[src/rtl/loa_acc_pkg.sv]
// Shared types and the lower-part-OR (LOA) add function for the approximate accumulator.
package loa_acc_pkg;

  localparam int unsigned IN_W_DEF        = 16;
  localparam int unsigned ACC_W_DEF       = 24;
  localparam int unsigned APPROX_BITS_DEF = 4;
  localparam int unsigned CNT_W_DEF       = 10;
  localparam int unsigned LOA_MAX_W       = 64;

  typedef enum logic [1:0] {
    IDLE,
    ACCUM,
    HOLD
  } state_t;

  // Returns {co, sum} with sum zero-padded in the low LOA_MAX_W bits; w is the
  // active width and l the number of approximate (OR) low bits.
  function automatic logic [LOA_MAX_W:0] loa_add(
    input logic [LOA_MAX_W-1:0] a,
    input logic [LOA_MAX_W-1:0] b,
    input int unsigned          w,
    input int unsigned          l
  );
    logic [LOA_MAX_W:0] r;
    logic               c;
    r = '0;
    c = 1'b0;
    for (int unsigned i = 0; i < LOA_MAX_W; i++) begin
      if (i < l) begin
        r[i] = a[i] | b[i];
        if (i == l - 1) c = a[i] & b[i];
      end else if (i < w) begin
        r[i] = a[i] ^ b[i] ^ c;
        c    = (a[i] & b[i]) | (c & (a[i] ^ b[i]));
      end
    end
    r[LOA_MAX_W] = c;
    return r;
  endfunction

endpackage

[src/rtl/loa_add_core.sv]
// Combinational ACC_W-bit LOA adder: OR on the low APPROX_BITS, exact add above.
module loa_add_core
  import loa_acc_pkg::*;
#(
  parameter int unsigned ACC_W       = ACC_W_DEF,
  parameter int unsigned APPROX_BITS = APPROX_BITS_DEF
) (
  input  logic [ACC_W-1:0] a,
  input  logic [ACC_W-1:0] b,
  output logic [ACC_W-1:0] sum,
  output logic             co
);

  logic [LOA_MAX_W:0] r;

  always_comb r = loa_add(LOA_MAX_W'(a), LOA_MAX_W'(b), ACC_W, APPROX_BITS);

  assign sum = r[ACC_W-1:0];
  assign co  = r[LOA_MAX_W];

  if (ACC_W < LOA_MAX_W) begin : g_pad
    logic unused_pad;
    assign unused_pad = ^r[LOA_MAX_W-1:ACC_W];
  end

endmodule

[src/rtl/loa_accumulator.sv]
// Streaming LOA partial-sum accumulator with valid/ready on both sides.
// Define LOA_ACCUMULATOR_ERR_MON_EN to add the exact shadow sum and out_err/out_mismatch.
module loa_accumulator
  import loa_acc_pkg::*;
#(
  parameter int unsigned IN_W        = IN_W_DEF,
  parameter int unsigned ACC_W       = ACC_W_DEF,
  parameter int unsigned APPROX_BITS = APPROX_BITS_DEF,
  parameter int unsigned CNT_W       = CNT_W_DEF
) (
  input  logic             clk,
  input  logic             rst,
  input  logic             in_valid,
  output logic             in_ready,
  input  logic [IN_W-1:0]  in_data,
  input  logic             in_last,
  output logic             out_valid,
  input  logic             out_ready,
  output logic [ACC_W-1:0] out_data,
  output logic [CNT_W-1:0] out_count,
  output logic             out_ovf
`ifdef LOA_ACCUMULATOR_ERR_MON_EN
  ,
  output logic [ACC_W-1:0] out_err,
  output logic             out_mismatch
`endif
);

  state_t             state, state_next;
  logic [ACC_W-1:0]   acc, acc_sum, b_ext;
  logic [CNT_W-1:0]   cnt;
  logic               ovf, co, beat, xfer;

  assign b_ext = ACC_W'(in_data);

  loa_add_core #(
    .ACC_W       (ACC_W),
    .APPROX_BITS (APPROX_BITS)
  ) u_add (
    .a   (acc),
    .b   (b_ext),
    .sum (acc_sum),
    .co  (co)
  );

  always_comb begin
    state_next = state;
    in_ready   = 1'b0;
    out_valid  = 1'b0;
    case (state)
      IDLE, ACCUM: begin
        in_ready = 1'b1;
        if (in_valid) state_next = in_last ? HOLD : ACCUM;
      end
      HOLD: begin
        out_valid = 1'b1;
        if (out_ready) state_next = IDLE;
      end
      default: state_next = IDLE;
    endcase
  end

  assign beat = in_valid & in_ready;
  assign xfer = out_valid & out_ready;

  // acc/cnt/ovf are frozen in HOLD, so they double as the result register.
  always_ff @(posedge clk) begin
    if (rst) begin
      state <= IDLE;
      acc   <= '0;
      cnt   <= '0;
      ovf   <= 1'b0;
    end else begin
      state <= state_next;
      if (beat) begin
        acc <= acc_sum;
        if (cnt != '1) cnt <= cnt + 1'b1;
        if (co) ovf <= 1'b1;
      end else if (xfer) begin
        acc <= '0;
        cnt <= '0;
        ovf <= 1'b0;
      end
    end
  end

  assign out_data  = acc;
  assign out_count = cnt;
  assign out_ovf   = ovf;

`ifdef LOA_ACCUMULATOR_ERR_MON_EN
  logic [ACC_W-1:0] exact, exact_sum, err;

  assign exact_sum = exact + b_ext;

  always_ff @(posedge clk) begin
    if (rst) begin
      exact <= '0;
      err   <= '0;
    end else if (beat) begin
      exact <= exact_sum;
      err   <= (exact_sum >= acc_sum) ? exact_sum - acc_sum : acc_sum - exact_sum;
    end else if (xfer) begin
      exact <= '0;
      err   <= '0;
    end
  end

  assign out_err      = err;
  assign out_mismatch = (err != '0);
`endif

endmodule

[config.mk]
export PLATFORM = ihp-sg13g2
export DESIGN_NAME = loa_accumulator
export DESIGN_NICKNAME = d
export VERILOG_FILES = /design/src/rtl/loa_acc_pkg.sv /design/src/rtl/loa_add_core.sv /design/src/rtl/loa_accumulator.sv
export SDC_FILE = /design/constraint.sdc
export NUM_CORES = 1
export LEC_CHECK = 0
export BUFFER_PORTS_ARGS = -buffer_cell sg13g2_buf_4
export CAP_MARGIN = 20
export CELL_PAD_IN_SITES_DETAIL_PLACEMENT = 2
export CELL_PAD_IN_SITES_GLOBAL_PLACEMENT = 2
export CORE_UTILIZATION = 35
export CTS_BUF_LIST = sg13g2_buf_4
export DETAILED_ROUTE_END_ITERATION = 10
export GPL_TIMING_DRIVEN = 0
export PLACE_DENSITY_LB_ADDON = 0.08
export SYNTH_ARGS = -nofsm -noshare
export SYNTH_HDL_FRONTEND = slang
export SYNTH_SLANG_ARGS = --single-unit
[constraint.sdc]
create_clock -name clk -period 2.27 [get_ports clk]
set_clock_uncertainty 0.2 [all_clocks]
set_input_delay 0.454 -clock clk [delete_from_list [all_inputs] [get_ports clk]]
set_output_delay 0.454 -clock clk [all_outputs]
set_load 0.02 [all_outputs]
[ihp-sg13g2_excerpts/config.mk]
# Some lines of ihp-sg13g2/config.mk
# The design's config.mk overrides what is set with ?=.
export DONT_USE_CELLS += \
sg13g2_lgcp_1 \
sg13g2_sighold \
sg13g2_slgcp_1 \
sg13g2_dfrbp_2
export IO_PLACER_V ?= Metal2
export IO_PLACER_H ?= Metal3
export MIN_ROUTING_LAYER    ?= Metal2
export MAX_ROUTING_LAYER    ?= Metal5
[ihp-sg13g2_excerpts/tech.lef]
# Some lines of ihp-sg13g2/lef/sg13g2_tech.lef
LAYER Metal1
  TYPE ROUTING ;
  DIRECTION HORIZONTAL ;
  PITCH 0.42 ;
  WIDTH 0.16 ;
END Metal1
LAYER Metal2
  TYPE ROUTING ;
  DIRECTION VERTICAL ;
  PITCH 0.48 ;
  WIDTH 0.20 ;
END Metal2
LAYER Metal3
  TYPE ROUTING ;
  DIRECTION HORIZONTAL ;
  PITCH 0.42 ;
  WIDTH 0.20 ;
END Metal3
LAYER Metal4
  TYPE ROUTING ;
  DIRECTION VERTICAL ;
  PITCH 0.48 ;
  WIDTH 0.20 ;
END Metal4
LAYER Metal5
  TYPE ROUTING ;
  DIRECTION HORIZONTAL ;
  PITCH 0.42 ;
  WIDTH 0.20 ;
END Metal5
# Some lines of ihp-sg13g2/lef/sg13g2_stdcell.lef
SITE CoreSite
  CLASS CORE ;
  SIZE 0.48 BY 3.78 ;
END CoreSite
[ihp-sg13g2_excerpts/setRC.tcl]
# Some lines of ihp-sg13g2/setRC.tcl
# kohm/um and pF/um, for estimates until the routed wires are extracted.
set_layer_rc -layer Metal2 -resistance 2.53519E-03 -capacitance 1.69121E-04
set_layer_rc -layer Metal3 -resistance 1.54329E-03 -capacitance 1.82832E-04
set_layer_rc -layer Metal4 -resistance 6.31424E-04 -capacitance 1.66454E-04
set_layer_rc -layer Metal5 -resistance 6.84051E-04 -capacitance 8.57431E-05
set_wire_rc -signal -resistance 2.07259E-03 -capacitance 1.73072E-04
set_wire_rc -clock -resistance 2.48603E-03 -capacitance 1.44812E-04
[ihp-sg13g2_excerpts/cells.lib]
/* Parts of the Liberty data used for synthesis and timing (excerpt, values as in the source).
   Cells: for some kinds of gate, the type with the most total area after synthesis of the first
   run. It also covers part of the worst setup path after synthesis of the first run. Delay tables
   are given for some arcs of that path. Where several tables fit an arc's edges, the slowest sets
   its delay; tables that set no delay on this path are left out. Further tables are examples, with
   their first few index points only. Other cells, attributes and tables are omitted. */
/* ihp-sg13g2/lib/sg13g2_stdcell_typ_1p20V_25C.lib */
library (sg13g2_stdcell_typ_1p20V_25C) {
  delay_model : table_lookup;
  capacitive_load_unit (1,pf);
  leakage_power_unit : "1pW";
  time_unit : "1ns";
  voltage_unit : "1V";
  nom_temperature : 25;
  nom_voltage : 1.2;
  operating_conditions (sg13g2_stdcell_typ_1p20V_25C) {
    process : 1;
    temperature : 25;
    voltage : 1.2;
  }
  power_lut_template (POWER_7x7ds1) {
    variable_1 : input_transition_time;
    variable_2 : total_output_net_capacitance;
  }
  lu_table_template (TIMING_DELAY_7x7ds1) {
    variable_1 : input_net_transition;
    variable_2 : total_output_net_capacitance;
  }
  power_lut_template (passive_POWER_7x1ds1) {
    variable_1 : input_transition_time;
  }
  cell (sg13g2_a21oi_1) {
    area : 9.072;
    cell_leakage_power : 114.477;
    pin (Y) {
      direction : "output";
      function : "!((A1*A2)+B1)";
    }
    pin (A1) {
      direction : "input";
      capacitance : 0.00301392;
      rise_capacitance : 0.00298592;
      fall_capacitance : 0.00304192;
    }
    pin (A2) {
      direction : "input";
      capacitance : 0.00304949;
      rise_capacitance : 0.00309582;
      fall_capacitance : 0.00300316;
    }
    pin (B1) {
      direction : "input";
      capacitance : 0.00287829;
      rise_capacitance : 0.0029488;
      fall_capacitance : 0.00280779;
    }
  }
  cell (sg13g2_and3_1) {
    area : 12.7008;
    pin (X) {
      direction : "output";
      function : "(A*B*C)";
      timing () {
        related_pin : "B";
        timing_sense : positive_unate;
        timing_type : combinational;
        cell_fall (TIMING_DELAY_7x7ds1) {
          index_1 ("0.0186, 0.0966, 0.174, 0.3294, 0.6408, 1.263, 2.5074");
          index_2 ("0.001, 0.0234, 0.039, 0.0648, 0.108, 0.18, 0.3");
          values ( \
            "0.0656577, 0.1233, 0.158554, 0.216025, 0.312122, 0.472035, 0.738394", \
            "0.102498, 0.161188, 0.196473, 0.254147, 0.350312, 0.510173, 0.776378", \
            "0.126763, 0.187159, 0.222501, 0.280332, 0.376346, 0.536444, 0.802641", \
            "0.161503, 0.22569, 0.261164, 0.319097, 0.415339, 0.575236, 0.841622", \
            "0.20901, 0.28044, 0.316142, 0.374215, 0.47055, 0.62985, 0.896479", \
            "0.266823, 0.351106, 0.388785, 0.446504, 0.542639, 0.702145, 0.968107", \
            "0.333945, 0.437544, 0.479415, 0.539161, 0.636429, 0.795597, 1.06211" \
          );
        }
      }
    }
    pin (A) {
      direction : "input";
      capacitance : 0.00253572;
      rise_capacitance : 0.0025286;
      fall_capacitance : 0.00254283;
    }
    pin (B) {
      direction : "input";
      capacitance : 0.00251441;
      rise_capacitance : 0.00255653;
      fall_capacitance : 0.00247229;
    }
    pin (C) {
      direction : "input";
      capacitance : 0.00252248;
      rise_capacitance : 0.00257661;
      fall_capacitance : 0.00246835;
    }
  }
  cell (sg13g2_dfrbpq_1) {
    area : 48.9888;
    cell_leakage_power : 510.516;
    pin (Q) {
      direction : "output";
      function : "IQ";
    }
    pin (CLK) {
      direction : "input";
      capacitance : 0.00276968;
      rise_capacitance : 0.00296935;
      fall_capacitance : 0.00253673;
      internal_power () {
        rise_power (passive_POWER_7x1ds1) {
          index_1 ("0.0186, 0.0966");
          values ( \
            "0.0110468, 0.0106605" \
          );
        }
      }
    }
    pin (D) {
      direction : "input";
      capacitance : 0.00141962;
      rise_capacitance : 0.00140953;
      fall_capacitance : 0.00142972;
    }
    pin (RESET_B) {
      direction : "input";
      capacitance : 0.00508666;
      rise_capacitance : 0.00509659;
      fall_capacitance : 0.00507838;
    }
    ff (IQ,IQN) {
      clear : "RESET_B'";
      clocked_on : "CLK";
      next_state : "D";
    }
  }
  cell (sg13g2_mux2_1) {
    area : 18.144;
    pin (X) {
      direction : "output";
      function : "(!S*A0)+(S*A1)";
      timing () {
        related_pin : "S";
        timing_sense : negative_unate;
        timing_type : combinational;
        when : "(A0 * !A1)";
        cell_fall (TIMING_DELAY_7x7ds1) {
          index_1 ("0.0186, 0.0966, 0.174, 0.3294, 0.6408, 1.263, 2.5074");
          index_2 ("0.001, 0.0234, 0.039, 0.0648, 0.108, 0.18, 0.3");
          values ( \
            "0.138607, 0.204684, 0.240811, 0.299048, 0.395457, 0.555442, 0.821987", \
            "0.171992, 0.237997, 0.274246, 0.332492, 0.428918, 0.58914, 0.855724", \
            "0.193266, 0.259153, 0.295551, 0.353757, 0.450214, 0.610351, 0.876965", \
            "0.223782, 0.289763, 0.326061, 0.384371, 0.480781, 0.640974, 0.90745", \
            "0.268417, 0.334422, 0.370815, 0.429111, 0.525507, 0.685743, 0.952196", \
            "0.330238, 0.396961, 0.433315, 0.491585, 0.588106, 0.748273, 1.01484", \
            "0.412935, 0.481315, 0.517845, 0.576458, 0.672935, 0.833431, 1.0999" \
          );
        }
      }
    }
    pin (A0) {
      direction : "input";
      capacitance : 0.00278055;
      rise_capacitance : 0.00282301;
      fall_capacitance : 0.00273808;
    }
    pin (A1) {
      direction : "input";
      capacitance : 0.00288461;
      rise_capacitance : 0.0029269;
      fall_capacitance : 0.00284232;
    }
    pin (S) {
      direction : "input";
      capacitance : 0.00505031;
      rise_capacitance : 0.00509659;
      fall_capacitance : 0.00500403;
    }
  }
  cell (sg13g2_nand2_1) {
    area : 7.2576;
    cell_leakage_power : 81.2456;
    pin (Y) {
      direction : "output";
      function : "!(A*B)";
    }
    pin (A) {
      direction : "input";
      capacitance : 0.00288593;
      rise_capacitance : 0.00292764;
      fall_capacitance : 0.00284422;
    }
    pin (B) {
      direction : "input";
      capacitance : 0.00297812;
      rise_capacitance : 0.00309603;
      fall_capacitance : 0.0028602;
    }
  }
  cell (sg13g2_nand3_1) {
    area : 9.072;
    pin (Y) {
      direction : "output";
      function : "!(A*B*C)";
      timing () {
        related_pin : "B";
        timing_sense : negative_unate;
        timing_type : combinational;
        cell_fall (TIMING_DELAY_7x7ds1) {
          index_1 ("0.0186, 0.0966, 0.174, 0.3294, 0.6408, 1.263, 2.5074");
          index_2 ("0.001, 0.0234, 0.039, 0.0648, 0.108, 0.18, 0.3");
          values ( \
            "0.0533148, 0.188643, 0.281644, 0.435409, 0.692412, 1.12095, 1.83511", \
            "0.0793009, 0.223065, 0.316535, 0.470481, 0.727995, 1.15692, 1.87092", \
            "0.0964369, 0.254611, 0.349713, 0.504202, 0.761771, 1.19054, 1.9057", \
            "0.119542, 0.308527, 0.411013, 0.569884, 0.82877, 1.25777, 1.97299", \
            "0.151558, 0.395689, 0.514605, 0.689952, 0.960926, 1.39386, 2.10871", \
            "0.19783, 0.52577, 0.675432, 0.886294, 1.19177, 1.65365, 2.38264", \
            "0.268195, 0.709684, 0.911292, 1.18024, 1.55747, 2.09096, 2.88425" \
          );
        }
      }
    }
    pin (A) {
      direction : "input";
      capacitance : 0.00287977;
      rise_capacitance : 0.00291574;
      fall_capacitance : 0.0028438;
    }
    pin (B) {
      direction : "input";
      capacitance : 0.00300949;
      rise_capacitance : 0.00311491;
      fall_capacitance : 0.00290407;
    }
    pin (C) {
      direction : "input";
      capacitance : 0.00297917;
      rise_capacitance : 0.00310025;
      fall_capacitance : 0.00285809;
    }
  }
  cell (sg13g2_nor2_1) {
    area : 7.2576;
    cell_leakage_power : 82.9235;
    pin (Y) {
      direction : "output";
      function : "!(A+B)";
      internal_power () {
        related_pin : "B";
        rise_power (POWER_7x7ds1) {
          index_1 ("0.0186, 0.0966");
          index_2 ("0.001, 0.0234, 0.039");
          values ( \
            "0.00214703, 0.00254861, 0.00255102", \
            "0.00206685, 0.00230515, 0.00233929" \
          );
        }
      }
    }
    pin (A) {
      direction : "input";
      capacitance : 0.00304068;
      rise_capacitance : 0.00301218;
      fall_capacitance : 0.00306918;
    }
    pin (B) {
      direction : "input";
      capacitance : 0.00291906;
      rise_capacitance : 0.00299277;
      fall_capacitance : 0.00284534;
    }
  }
}
# Use of the excerpt's cells after synthesis of the first run
synth_cells_by_type:
  columns: ["cell", "count", "total_area_um2"]
  rows:
  - ["dfrbpq_1", 37, 1812.6]
  - ["nor2_1", 46, 333.8]
  - ["a21oi_1", 28, 254.0]
  - ["nand2_1", 26, 188.7]
  - ["nand3_1", 14, 127.0]
  - ["mux2_1", 6, 108.9]
  - ["and3_1", 8, 101.6]
  - ["types not in the excerpt (22)", 130, 1371.4]
  - ["all cells", 295, 4298.0]

# Worst setup path after synthesis of the first run, arc by arc
# Ideal clock, no wire load.
synth_path_start:
  path_type: "input port to flip-flop"
  input_arrival_ns: 0.4540
synth_path_arcs:
  columns: ["cell", "arc", "edges", "in_slew_ns", "load_cap_pF", "arc_delay_ns", "t_out_ns"]
  rows:
  - ["buf_1", "A -> X", "rise -> rise", 0.0000, 0.0259, 0.1142, 0.5682]
  - ["nand4_1", "B -> Y", "rise -> fall", 0.1136, 0.0050, 0.1346, 0.7028]
  - ["and3_1", "B -> X", "fall -> fall", 0.1157, 0.0029, 0.1136, 0.8164]
  - ["a221oi_1", "B1 -> Y", "fall -> rise", 0.0242, 0.0153, 0.2258, 1.0422]
  - ["a21o_2", "A2 -> X", "rise -> rise", 0.2581, 0.0062, 0.1799, 1.2221]
  - ["nand3_1", "B -> Y", "rise -> fall", 0.0367, 0.0116, 0.1245, 1.3466]
  - ["a21oi_2", "A1 -> Y", "fall -> rise", 0.1195, 0.0266, 0.1539, 1.5005]
  - ["and4_1", "D -> X", "rise -> rise", 0.1357, 0.0051, 0.1933, 1.6938]
  - ["mux2_1", "S -> X", "rise -> fall", 0.0491, 0.0014, 0.1529, 1.8467]
synth_path_end:
  t_arrival_ns: 1.8467
  required_ns: 1.9482
  setup_slack_ns: 0.1015

==> results.py, run 1 <==
metrics = {
    "finish": {
        "fillCellCount": 780,
        "finalNetCount": 441,
        "syn2layout_area_growth_pct": 32.3,
        "drive_gt1_frac": 0.173,
        "antenna_cells": 0,
        "multiInputGateArea_sq_mm": 0.00234,
        "layout.area.seq_sq_mm": 0.00181,
        "fin_util": 0.487,
    },
    "drt": {
        "final_antenna_net_count": 0,
        "vias": 2353,
        "wl_per_cell_um": 25.5,
        "drtIter0Drc": 115,
        "routed_via_density": 5.59,
        "wirelength_mm": 10.7,
        "first_pass_iters": 4,
        "drc": 0,
    },
    "job": {
        "maxCapViolations": 0,
    },
    "die": {
        "initial_utilization": 0.368,
        "die_w_um": 146,
        "die_height_um": 146,
        "io_pins": 58,
        "dieArea_sq_mm": 0.0213,
        "n_tap_cell": 0,
        "core_area_sq_mm": 0.0117,
        "std_cell_rows": 28,
    },
    "yosys": {
        "synth_cell_types": 29,
        "syn_avg_cell_area_sq_um": 14.6,
        "synth.cell_area_sq_mm": 0.00430,
        "synth-seq-area-share": 0.422,
        "synthCells": 295,
        "yosys_warnings": 1,
        "ys_seq_elements": 37,
    },
    "critical_path": {
        "crit_path_cell_trace": "buf_4 > a22oi_1 > o21ai_1 > a21oi_2 > a221oi_1 > buf_2 > a21oi_1 > a21o_2 > a21oi_2 > buf_4 > and4_1 > mux2_1",
        "r2r_slack_ps": 150,
        "end_kind": "flip-flop",
        "worstSetupPathType": "input port to flip-flop",
        "cp.required_ps": 2180,
        "path_max_fanout": 8,
        "slowest_stage": "o21ai_1",
        "max_stage_delay_ps": 210,
        "start_kind": "input port",
        "cp.arrival_ps": 2070,
    },
    "worst_hold_path": {
        "hold_path.class": "flip-flop to flip-flop",
    },
    "timing": {
        "drv_slew": 0,
        "tightestPinTransition_ps": 266,
        "period_minus_slack_ps": 2160,
        "fmax_mhz": 463,
        "fin_crit_sh": 0.952,
        "setup_viol": 0,
        "relSlewSlack": 0.894,
        "drv_fanout": 0,
        "finalHoldWorstSlack_ps": 79.6,
        "hold_viol": 0,
    },
    "pwr": {
        "peakVddDrop_v": 0.00250,
        "p_per_area_mw_per_mm2": 263,
        "power.total_mw": 1.50,
        "leakagePower_nw": 394,
    },
    "cts": {
        "cts_tree": "done",
        "cts_buffers": 9,
        "clockBufferDepth": 2,
        "cts.root.buffer_cell": "buf_4",
        "path_clk_slew_ps": 40,
        "clk_latency_ps": 230,
        "clock_sinks": 37,
        "htreeDepth": 3,
    },
    "placed_design": {
        "io_buffers": 55,
        "place_hpwl_mm": 8.60,
        "gp_congestion": 0.501,
    },
    "grt": {
        "grt_first_pass_wirelength_mm": 17.3,
        "grt_max_degree": 9,
        "grt_pass1_vias": 2641,
        "grt_overflow": 0,
        "antenna_found_initial": 0,
        "grt_usage": 0.0721,
    },
    "outcome": {
        "status": "finished clean",
    },
}
area by class of cell:
type	count	share of cell area
clock buffer	9	0.0230
inverter	12	0.0115
multi-input combinational	236	0.411
clock inverter	3	0.00287
timing repair buffer	78	0.172
sequential	37	0.319
buffer	9	0.0144
tie	37	0.0472
path summary, 6_finish.rpt:
| path | cells after the start | from | endpoint |
|---|---|---|---|
| max | 12 | in_data[4] | out_data[19] |
| min | 1 | state[1] | state[0] |
| max reg2reg | 11 | out_data[4] | out_data[19] |
| min reg2reg | 1 | state[1] | state[0] |
state kept, by name, summed over array words and instances (netlist names):
register	flops
out_data	24
out_count	10
state	2
out_ovf	1
metrics by stage:
step / cell area [sq um] / cells / TNS (ps) / setup slack (ps)
after floorplan: 4560 / 331 / 0 / 101
after global placement: 5360 / 386 / -1420 / -277
after detailed placement: 5450 / 399 / -2100 / -379
after CTS: 5630 / 415 / 0 / 43.6
after global routing: 5690 / 421 / -7.76 / -7.76
final: 5690 / 421 / 0 / 109
metal layers:
metal / up-vias / routed length (um) / track usage
Metal5: - / 0 / 0
Metal4: 0 / 63 / 0
Metal3: 10 / 4740 / 0.117
Metal2: 1057 / 5920 / 0.179
Metal1: 1286 / - / -
synthesized netlist by cell type:
cell / instances / area [sq um]
a22oi_1: 8 / 86.8
nand3_1: 14 / 127
nand2_1: 26 / 189
nor3_1: 13 / 118
nand4_1: 5 / 54.4
mux2_1: 6 / 109
and2_1: 5 / 45.4
o21ai_1: 18 / 163
nor2b_1: 4 / 36.3
a21o_1: 13 / 165
and4_1: 2 / 29.0
or2_1: 5 / 45.4
nor2_1: 46 / 334
dfrbpq_1: 37 / 1810
tiehi: 1 / 7.26
inv_1: 12 / 65.3
xnor2_1: 6 / 87.1
buf_1: 8 / 58.1
or4_1: 1 / 14.5
and3_1: 8 / 102
buf_8: 1 / 23.6
nand3b_1: 5 / 63.5
or3_1: 2 / 25.4
nand2b_1: 4 / 36.3
a221oi_1: 5 / 72.6
a21o_2: 2 / 29.0
xor2_1: 8 / 116
a21oi_1: 28 / 254
a21oi_2: 2 / 29.0
critical path: cells and delay by family:
family	cells	cell delay, ps
and+or+nand+nor	1	170
muxes	1	160
buffers and inverters	3	330
AOI/OAI and AO/OA	7	950
report_power, final:
group	switching [mW]	internal (mW)
logic	0.140	0.109
registers	0.0249	0.917
clock network	0.155	0.149
total	0.320	1.18
cell families (layout without fill, tap and decap cells):
kind of cell,count (synthesis),after routing,share of synthesized area
and+or+nand+nor,140,140,0.284
AOI/OAI and AO/OA,76,76,0.186
DFF,37,37,0.422
buffers and inverters,21,111,0.0342
xor gates and xnor gates,14,14,0.0473
muxes,6,6,0.0253
other,1,37,0.00169
layout by cell type (no fill, tap or decap), types with 14 or more instances in the layout:
cell type	netlist	layout
buf_4	0	65
a21oi_1	28	27
dfrbpq_1	37	37
buf_1	8	28
tiehi	1	37
nand2_1	26	26
o21ai_1	18	18
nor2_1	46	46
nand3_1	14	14
inv_1	12	15
repair_timing:
action / 4_1_cts / 5_1_grt
setup endpoints to repair: 5 / 7
hold buffers: 0 / 0
setup buffers: 4 / 6
gates resized for setup: 0 / 3
pin swaps: 2 / 3
cloned: 0 / 0
Power figures use the tool's default switching activity.
==> run 2, diff against run 1 <==
--- a/config.mk
+++ b/config.mk
@@ -9,11 +9,12 @@
 export CAP_MARGIN = 20
 export CELL_PAD_IN_SITES_DETAIL_PLACEMENT = 2
 export CELL_PAD_IN_SITES_GLOBAL_PLACEMENT = 2
-export CORE_UTILIZATION = 35
+export CORE_UTILIZATION = 36
 export CTS_BUF_LIST = sg13g2_buf_4
 export DETAILED_ROUTE_END_ITERATION = 10
 export GPL_TIMING_DRIVEN = 0
 export PLACE_DENSITY_LB_ADDON = 0.08
 export SYNTH_ARGS = -nofsm -noshare
 export SYNTH_HDL_FRONTEND = slang
+export SYNTH_HIERARCHICAL = 1
 export SYNTH_SLANG_ARGS = --single-unit
==> run 2 against run 1 <==
Effect of this change: first-iteration DRC count up 5.2%; register-to-register slack hardly changed; via count is 19% higher; worst setup slack better by 1.6 ps; area after synthesis grew 14%; largest power group unchanged; maximum frequency about the same; non-clock buffer count up 12; die area rose by 8.1%; combinational power is 67% higher; cell count grew 24%; global-route usage grew 0.38 points; highest routed layer unchanged; sequential power grew 5.4%.
==> results.py, run 2 <==
metrics = {
    "timing": {
        "drv_slew": 0,
        "rsz0062_at_grt": "true",
        "fin_crit_sh": 0.951,
        "drv_fanout": 0,
        "fmax_mhz": 463,
        "hold_viol": 0,
        "setup_viol": 0,
        "relSlewSlack": 0.854,
        "period_minus_slack_ps": 2160,
        "setup_ws_ps": 111,
        "tightestPinTransition_ps": 365,
    },
    "yosys": {
        "synth-seq-area-share": 0.370,
        "synth_top_area_frac": 0.370,
        "synth_most_common_cell": "nand2_1",
        "yosys_warnings": 4,
        "synth_cell_types": 34,
        "ys_seq_elements": 37,
        "syn_avg_cell_area_sq_um": 13.8,
        "ys_top_cells_by_count": "47 x nand2_1, 45 x a21oi_1, 37 x dfrbpq_1",
        "synth.cell_area_sq_mm": 0.00490,
        "synth_ff_type": "dfrbpq_1",
        "synth.area.top_cells": "dfrbpq_1 37%, a21oi_1 8.3%, xnor2_1 7.7%",
        "synthCells": 356,
        "synth_top_cell_by_area": "dfrbpq_1",
    },
    "pwr": {
        "switchingPower_uw": 436,
        "pwr-share-seq": 0.578,
        "clockPowerShare": 0.181,
        "p_per_area_mw_per_mm2": 261,
        "p_int_mw": 1.28,
        "pwr-share-comb": 0.241,
        "sw_frac_of_total": 0.253,
        "peakVddDrop_v": 0.00465,
        "leakagePower_nw": 424,
    },
    "die": {
        "dieArea_sq_mm": 0.0230,
        "io_pins": 58,
        "std_cell_rows": 30,
        "die_height_um": 152,
        "n_tap_cell": 0,
        "initial_utilization": 0.372,
        "core_area_sq_mm": 0.0132,
        "die_w_um": 152,
    },
    "job": {
        "maxCapViolations": 0,
    },
    "grt": {
        "grt_max_degree": 9,
        "antenna_found_initial": 0,
        "grt_pass1_vias": 3047,
        "grt_usage": 0.0758,
        "grt_first_pass_wirelength_mm": 20.3,
        "grt_overflow": 0,
    },
    "finish": {
        "multiInputGateArea_sq_mm": 0.00289,
        "mostFrequentLayoutCells": "65 x buf_4, 47 x nand2_1, 44 x a21oi_1",
        "final_area_sq_mm": 0.00659,
        "finalNetCount": 540,
        "antenna_cells": 0,
        "layout.cells.non_filler": 520,
        "final_common_cell": "buf_4",
        "fillCellCount": 917,
        "largest_reg_flops": 24,
        "drive_gt1_frac": 0.152,
        "layout.area.seq_sq_mm": 0.00182,
        "syn2layout_area_growth_pct": 34.7,
    },
    "critical_path": {
        "max_stage_delay_ps": 210,
        "cp.required_ps": 2180,
        "critPathBufInv": 2,
        "cp.arrival_ps": 2070,
        "rr_worst_depth": 14,
        "crit_path_cell_trace": "buf_4 > xor2_1 > buf_1 > nand4_1 > nand3_1 > nor3_1 > nor4_2 > a21oi_2 > nor3_2 > nor3_2 > a221oi_1 > nor2_1 > xnor2_1 > nand2_1 > a21oi_1",
        "slowest_stage": "nand3_1",
        "worstSetupPathType": "input port to flip-flop",
        "start_kind": "input port",
        "end_kind": "flip-flop",
        "r2r_start": "out_data[8]",
        "r2r-end": "out_data[23]",
        "crit_path_frequent_cell": "nor3_2",
        "r2r_slack_ps": 150,
        "cpLargestDelayFamily": "simple AND/OR/NAND/NOR gates",
        "path_max_fanout": 5,
    },
    "drt": {
        "first_pass_iters": 4,
        "wl_metal2_mm": 7.53,
        "routed_via_density": 5.40,
        "metal3_length_mm": 5.31,
        "wirelength_mm": 13.0,
        "wl_per_cell_um": 24.9,
        "drtIter0Drc": 121,
        "drc": 0,
        "wl_metal4_um": 135,
        "final_antenna_net_count": 0,
        "vias": 2807,
    },
    "cts": {
        "path_clk_slew_ps": 50,
        "cts.root.buffer_cell": "buf_4",
        "htreeDepth": 3,
        "clockBufferDepth": 2,
        "clk_latency_ps": 230,
        "cts_tree": "done",
        "clock_sinks": 37,
        "cts_buffers": 9,
    },
    "placed_design": {
        "dpl.cell_count": 494,
        "place_hpwl_mm": 9.89,
        "pre_cts_ws_ps": -290,
        "gp_congestion": 0.508,
        "dpl-instance-area_sq_mm": 0.00630,
        "io_buffers": 56,
    },
    "worst_hold_path": {
        "min_from": "out_data[0]",
        "holdPathEnd": "out_data[0]",
        "worstHoldPathCells": 2,
        "hold_path.class": "flip-flop to flip-flop",
    },
    "outcome": {
        "status": "finished clean",
    },
}
## run 2: cell types whose count changed after synthesis, sizes merged, moves of 4 or more
cell	before	now
nand2	26	47
xnor2	6	26
a21oi	30	46
buf	9	15
or2	5	10
a21o	15	7
inv	12	16
nor2	46	21
nor2b	4	8
and3	8	3
nor3	13	18
xor2	8	13
nand3	14	29
## run 2: cells by family (layout without fill, tap and decap cells)
logic type             count (synthesis)  in the layout  synth area share
AND/OR/NAND/NOR                      159            159             0.289
AO/OA/AOI/OAI                         85             85             0.171
XOR/XNOR                              39             39             0.116
flip-flops                            37             37             0.370
buffers and inverters                 31            127            0.0404
multiplexers                           3              3            0.0111
other                                  2             70           0.00297
## run 2: worst min-delay path, delay by kind of cell (launching register included)
| family | cells | cell delay [ps] |
|---|---|---|
| DFF | 1 | 190 |
| AOI/OAI and AO/OA | 1 | 60 |
| and+or+nand+nor | 1 | 40 |
## run 2: per-stage QoR
| step | power [mW] | utilization | setup TNS, ps | hold WS [ps] |
|---|---|---|---|---|
| 6_report | 1.72 | 0.500 | 0 | 125 |
| 5_1_grt | 1.81 | 0.500 | -197 | 161 |
| 4_1_cts | 1.71 | 0.492 | 0 | 135 |
| 3_5_place_dp | 1.39 | 0.479 | -1490 | 122 |
| 3_3_place_gp | 1.37 | 0.471 | -1150 | 107 |
| 2_1_floorplan | 1.24 | - | 0 | 94.9 |
## run 2: what timing repair did
action / in CTS / in global routing
pin swaps: 2 / 9
setup endpoints to repair: 3 / 8
setup buffers: 2 / 12
gates resized for setup: 0 / 5
hold buffers: 0 / 0
## run 2: final cells by class
type                            count  share of cell area
Clock inverter                      3             0.00248
Tie cell                           70              0.0771
Clock buffer                        9              0.0198
Timing Repair Buffer               84               0.157
Buffer                             15              0.0168
Sequential cell                    37               0.276
Multi-Input combinational cell    286               0.438
Inverter                           16              0.0132
## run 2: worst max-delay path by stage
stage,to,slack (ps),cells past startpoint,from
2_1_floorplan,out_ovf,140,13,in_data[8]
3_3_place_gp,out_ovf,-260,14,in_data[9]
3_5_place_dp,out_data[23],-290,14,in_data[8]
4_1_cts,out_data[23],10,15,in_data[9]
5_1_grt,out_data[23],-80,15,in_data[9]
6_report,out_data[23],110,15,in_data[9]
## run 2: power groups by stage
stage                     sequential (mW)  combinational, mW  clock, mW
final                               0.993              0.415      0.311
after detailed placement             1.00              0.390          0
after floorplan                      1.02              0.220          0
after CTS                           0.993              0.396      0.321
after global placement               1.00              0.366          0
after global routing                 1.00              0.461      0.350
## run 2: routing by layer
metal	GRT usage	up-vias	part of all wire
Metal1	-	1518	-
Metal4	0	0	0.010
Metal3	0.109	20	0.41
Metal5	0	-	0
Metal2	0.206	1269	0.58
==> run 3, diff against run 2 <==
--- a/config.mk
+++ b/config.mk
@@ -9,6 +9,7 @@
 export CAP_MARGIN = 20
 export CELL_PAD_IN_SITES_DETAIL_PLACEMENT = 2
 export CELL_PAD_IN_SITES_GLOBAL_PLACEMENT = 2
+export CORE_ASPECT_RATIO = 0.9
 export CORE_UTILIZATION = 36
 export CTS_BUF_LIST = sg13g2_buf_4
 export DETAILED_ROUTE_END_ITERATION = 10
==> run 3 against run 2 <==
Effect of this change: the flow now finishes with violations (setup timing); cell count is 1.3% higher; sequential share of layout area is 0.36 points lower; cell area is 1.3% higher; first-iteration DRC count is 36% higher; non-clock buffer count is 7 higher; die area hardly changed; sequential power hardly changed; routed wire length is 1.9% higher; critical path type unchanged.
==> results.py, run 3 (synthesized netlist as in run 2, its figures left out) <==
metrics = {
    "die": {
        "dieArea_sq_mm": 0.0230,
        "io_pins": 58,
        "core_area_sq_mm": 0.0130,
        "die_height_um": 146,
        "die_w_um": 158,
        "std_cell_rows": 28,
        "initial_utilization": 0.378,
        "n_tap_cell": 0,
    },
    "critical_path": {
        "max_stage_delay_ps": 180,
        "worst-path-stages": 15,
        "cp.arrival_ps": 2190,
        "crit_path_frequent_cell": "o21ai_1",
        "cp.required_ps": 2170,
        "end_kind": "flip-flop",
        "crit_path_cell_trace": "buf_16 > xor2_1 > nand4_1 > nor3_2 > buf_2 > o21ai_1 > a21oi_2 > a21o_1 > a21o_1 > o21ai_1 > o21ai_1 > o21ai_1 > nor2_1 > nand2_1 > a21oi_2",
        "r2r_slack_ps": 30,
        "slowest_stage": "nand4_1",
        "r2r_start": "out_data[9]",
        "crit_end": "out_data[14]",
        "startpoint": "in_data[9]",
        "r2r-end": "out_data[14]",
        "cpLargestDelayFamily": "compound AO/OA/AOI/OAI gates",
        "start_kind": "input port",
        "rr_worst_depth": 14,
        "worstSetupPathType": "input port to flip-flop",
        "critPathBufInv": 2,
        "path_max_fanout": 3,
    },
    "finish": {
        "finalNetCount": 547,
        "drive_gt1_frac": 0.159,
        "mostFrequentLayoutCells": "64 x buf_4, 47 x nand2_1, 46 x buf_1",
        "final_common_cell": "buf_4",
        "fillCellCount": 866,
        "syn2layout_area_growth_pct": 36.4,
        "final_area_sq_mm": 0.00668,
        "largest_reg_flops": 24,
        "antenna_cells": 0,
    },
    "drt": {
        "vias": 2839,
        "wl_per_cell_um": 25.1,
        "wl_metal4_um": 109,
        "wirelength_mm": 13.2,
        "metal3_length_mm": 5.13,
        "wl_metal2_mm": 7.98,
        "routed_via_density": 5.39,
        "drtIter0Drc": 164,
        "final_antenna_net_count": 0,
        "first_pass_iters": 4,
        "drc": 0,
    },
    "cts": {
        "clockBufferDepth": 2,
        "htreeDepth": 3,
        "clk_latency_ps": 230,
        "cts_tree": "done",
        "clock_sinks": 37,
        "path_clk_slew_ps": 40,
        "cts.root.buffer_cell": "buf_4",
        "ctsHoldBuffers": 0,
        "cts_buffers": 9,
    },
    "pwr": {
        "p_per_area_mw_per_mm2": 259,
        "leakagePower_nw": 413,
        "power.total_mw": 1.73,
        "switchingPower_uw": 441,
        "pwr-share-seq": 0.574,
        "p_int_mw": 1.29,
        "clockPowerShare": 0.181,
        "pwr-share-comb": 0.245,
        "sw_frac_of_total": 0.255,
        "peakVddDrop_v": 0.00445,
    },
    "outcome": {
        "violations": "setup timing",
        "status": "complete, but fails checks",
    },
    "grt": {
        "grt_pass1_vias": 3145,
        "grtUsagemetal3": 0.114,
        "antenna_found_initial": 0,
        "grt_first_pass_wirelength_mm": 20.7,
        "grt_max_degree": 9,
        "grt_usage": 0.0775,
        "grt_use_metal4": 0,
        "grt_busiest_layer": "Metal2",
        "metal2_usage": 0.204,
        "grt_overflow": 0,
    },
    "timing": {
        "period_minus_slack_ps": 2290,
        "setup_ws_ps": -15.5,
        "drv_slew": 0,
        "fin_crit_sh": 1.01,
        "setup_viol": 1,
        "relSlewSlack": 0.857,
        "rsz0062_at_grt": "true",
        "drv_fanout": 0,
        "fmax_mhz": 438,
        "fin_tns_setup_ps": -15.5,
        "hold_viol": 0,
        "tightestPinTransition_ps": 358,
    },
    "placed_design": {
        "gp_congestion": 0.483,
        "dpl-instance-area_sq_mm": 0.00630,
        "place_hpwl_mm": 10.1,
        "io_buffers": 56,
    },
    "job": {
        "maxCapViolations": 0,
    },
    "worst_hold_path": {
        "hold_path.class": "flip-flop to flip-flop",
    },
}
[run 3: metrics by stage]
step	utilization	setup WS, ps	std cells	hold slack, ps
global placement	0.479	-281	480	107
finish	0.516	-15.5	527	127
floorplan	-	139	424	94.9
global route	0.516	-174	527	147
detailed placement	0.487	-380	494	121
CTS	0.504	5.59	514	133
[run 3: cell type report]
class	instances	area, sq um	share of cell area
Inverter	16	87.1	0.0130
Buffer	15	111	0.0166
Tie cell	70	508	0.0761
Clock inverter	3	16.3	0.00244
Clock buffer	9	131	0.0196
Multi-Input combinational cell	286	2910	0.435
Sequential cell	37	1820	0.272
Timing Repair Buffer	91	1100	0.165
[run 3: per-layer routing]
| metal | vias to the layer above | share of wire |
|---|---|---|
| Metal4 | 0 | 0.0082 |
| Metal5 | - | 0 |
| Metal3 | 26 | 0.39 |
| Metal1 | 1535 | - |
| Metal2 | 1278 | 0.60 |
[run 3: worst min-delay path by stage]
stage,startpoint,to,slack [ps],cells after the start
finish,out_data[1],out_data[1],130,2
CTS,out_ovf,out_ovf,130,2
detailed placement,out_ovf,out_ovf,120,2
global placement,out_data[2],out_data[2],110,2
floorplan,state[1],state[0],90,1
global route,rst,out_count[7],150,2
[run 3: power groups by stage]
| stage | clock [mW] | combinational (mW) | sequential (mW) |
|---|---|---|---|
| 4_1_cts | 0.317 | 0.403 | 0.994 |
| 2_1_floorplan | 0 | 0.220 | 1.02 |
| 5_1_grt | 0.348 | 0.473 | 1.00 |
| 6_report | 0.314 | 0.425 | 0.994 |
| 3_5_place_dp | 0 | 0.391 | 1.00 |
| 3_3_place_gp | 0 | 0.367 | 1.00 |
[run 3: tightest hold or removal path: cells and delay by family (launching register included)]
family	cells	cell delay, ps
AO/OA/AOI/OAI	1	50
flip-flops	1	190
AND/OR/NAND/NOR	1	50
[run 3: repair_timing]
item / in CTS / in global routing
setup buffers: 8 / 13
setup endpoints to repair: 5 / 6
pin swaps: 8 / 20
gates cloned: 0 / 0
gates resized for setup: 3 / 8
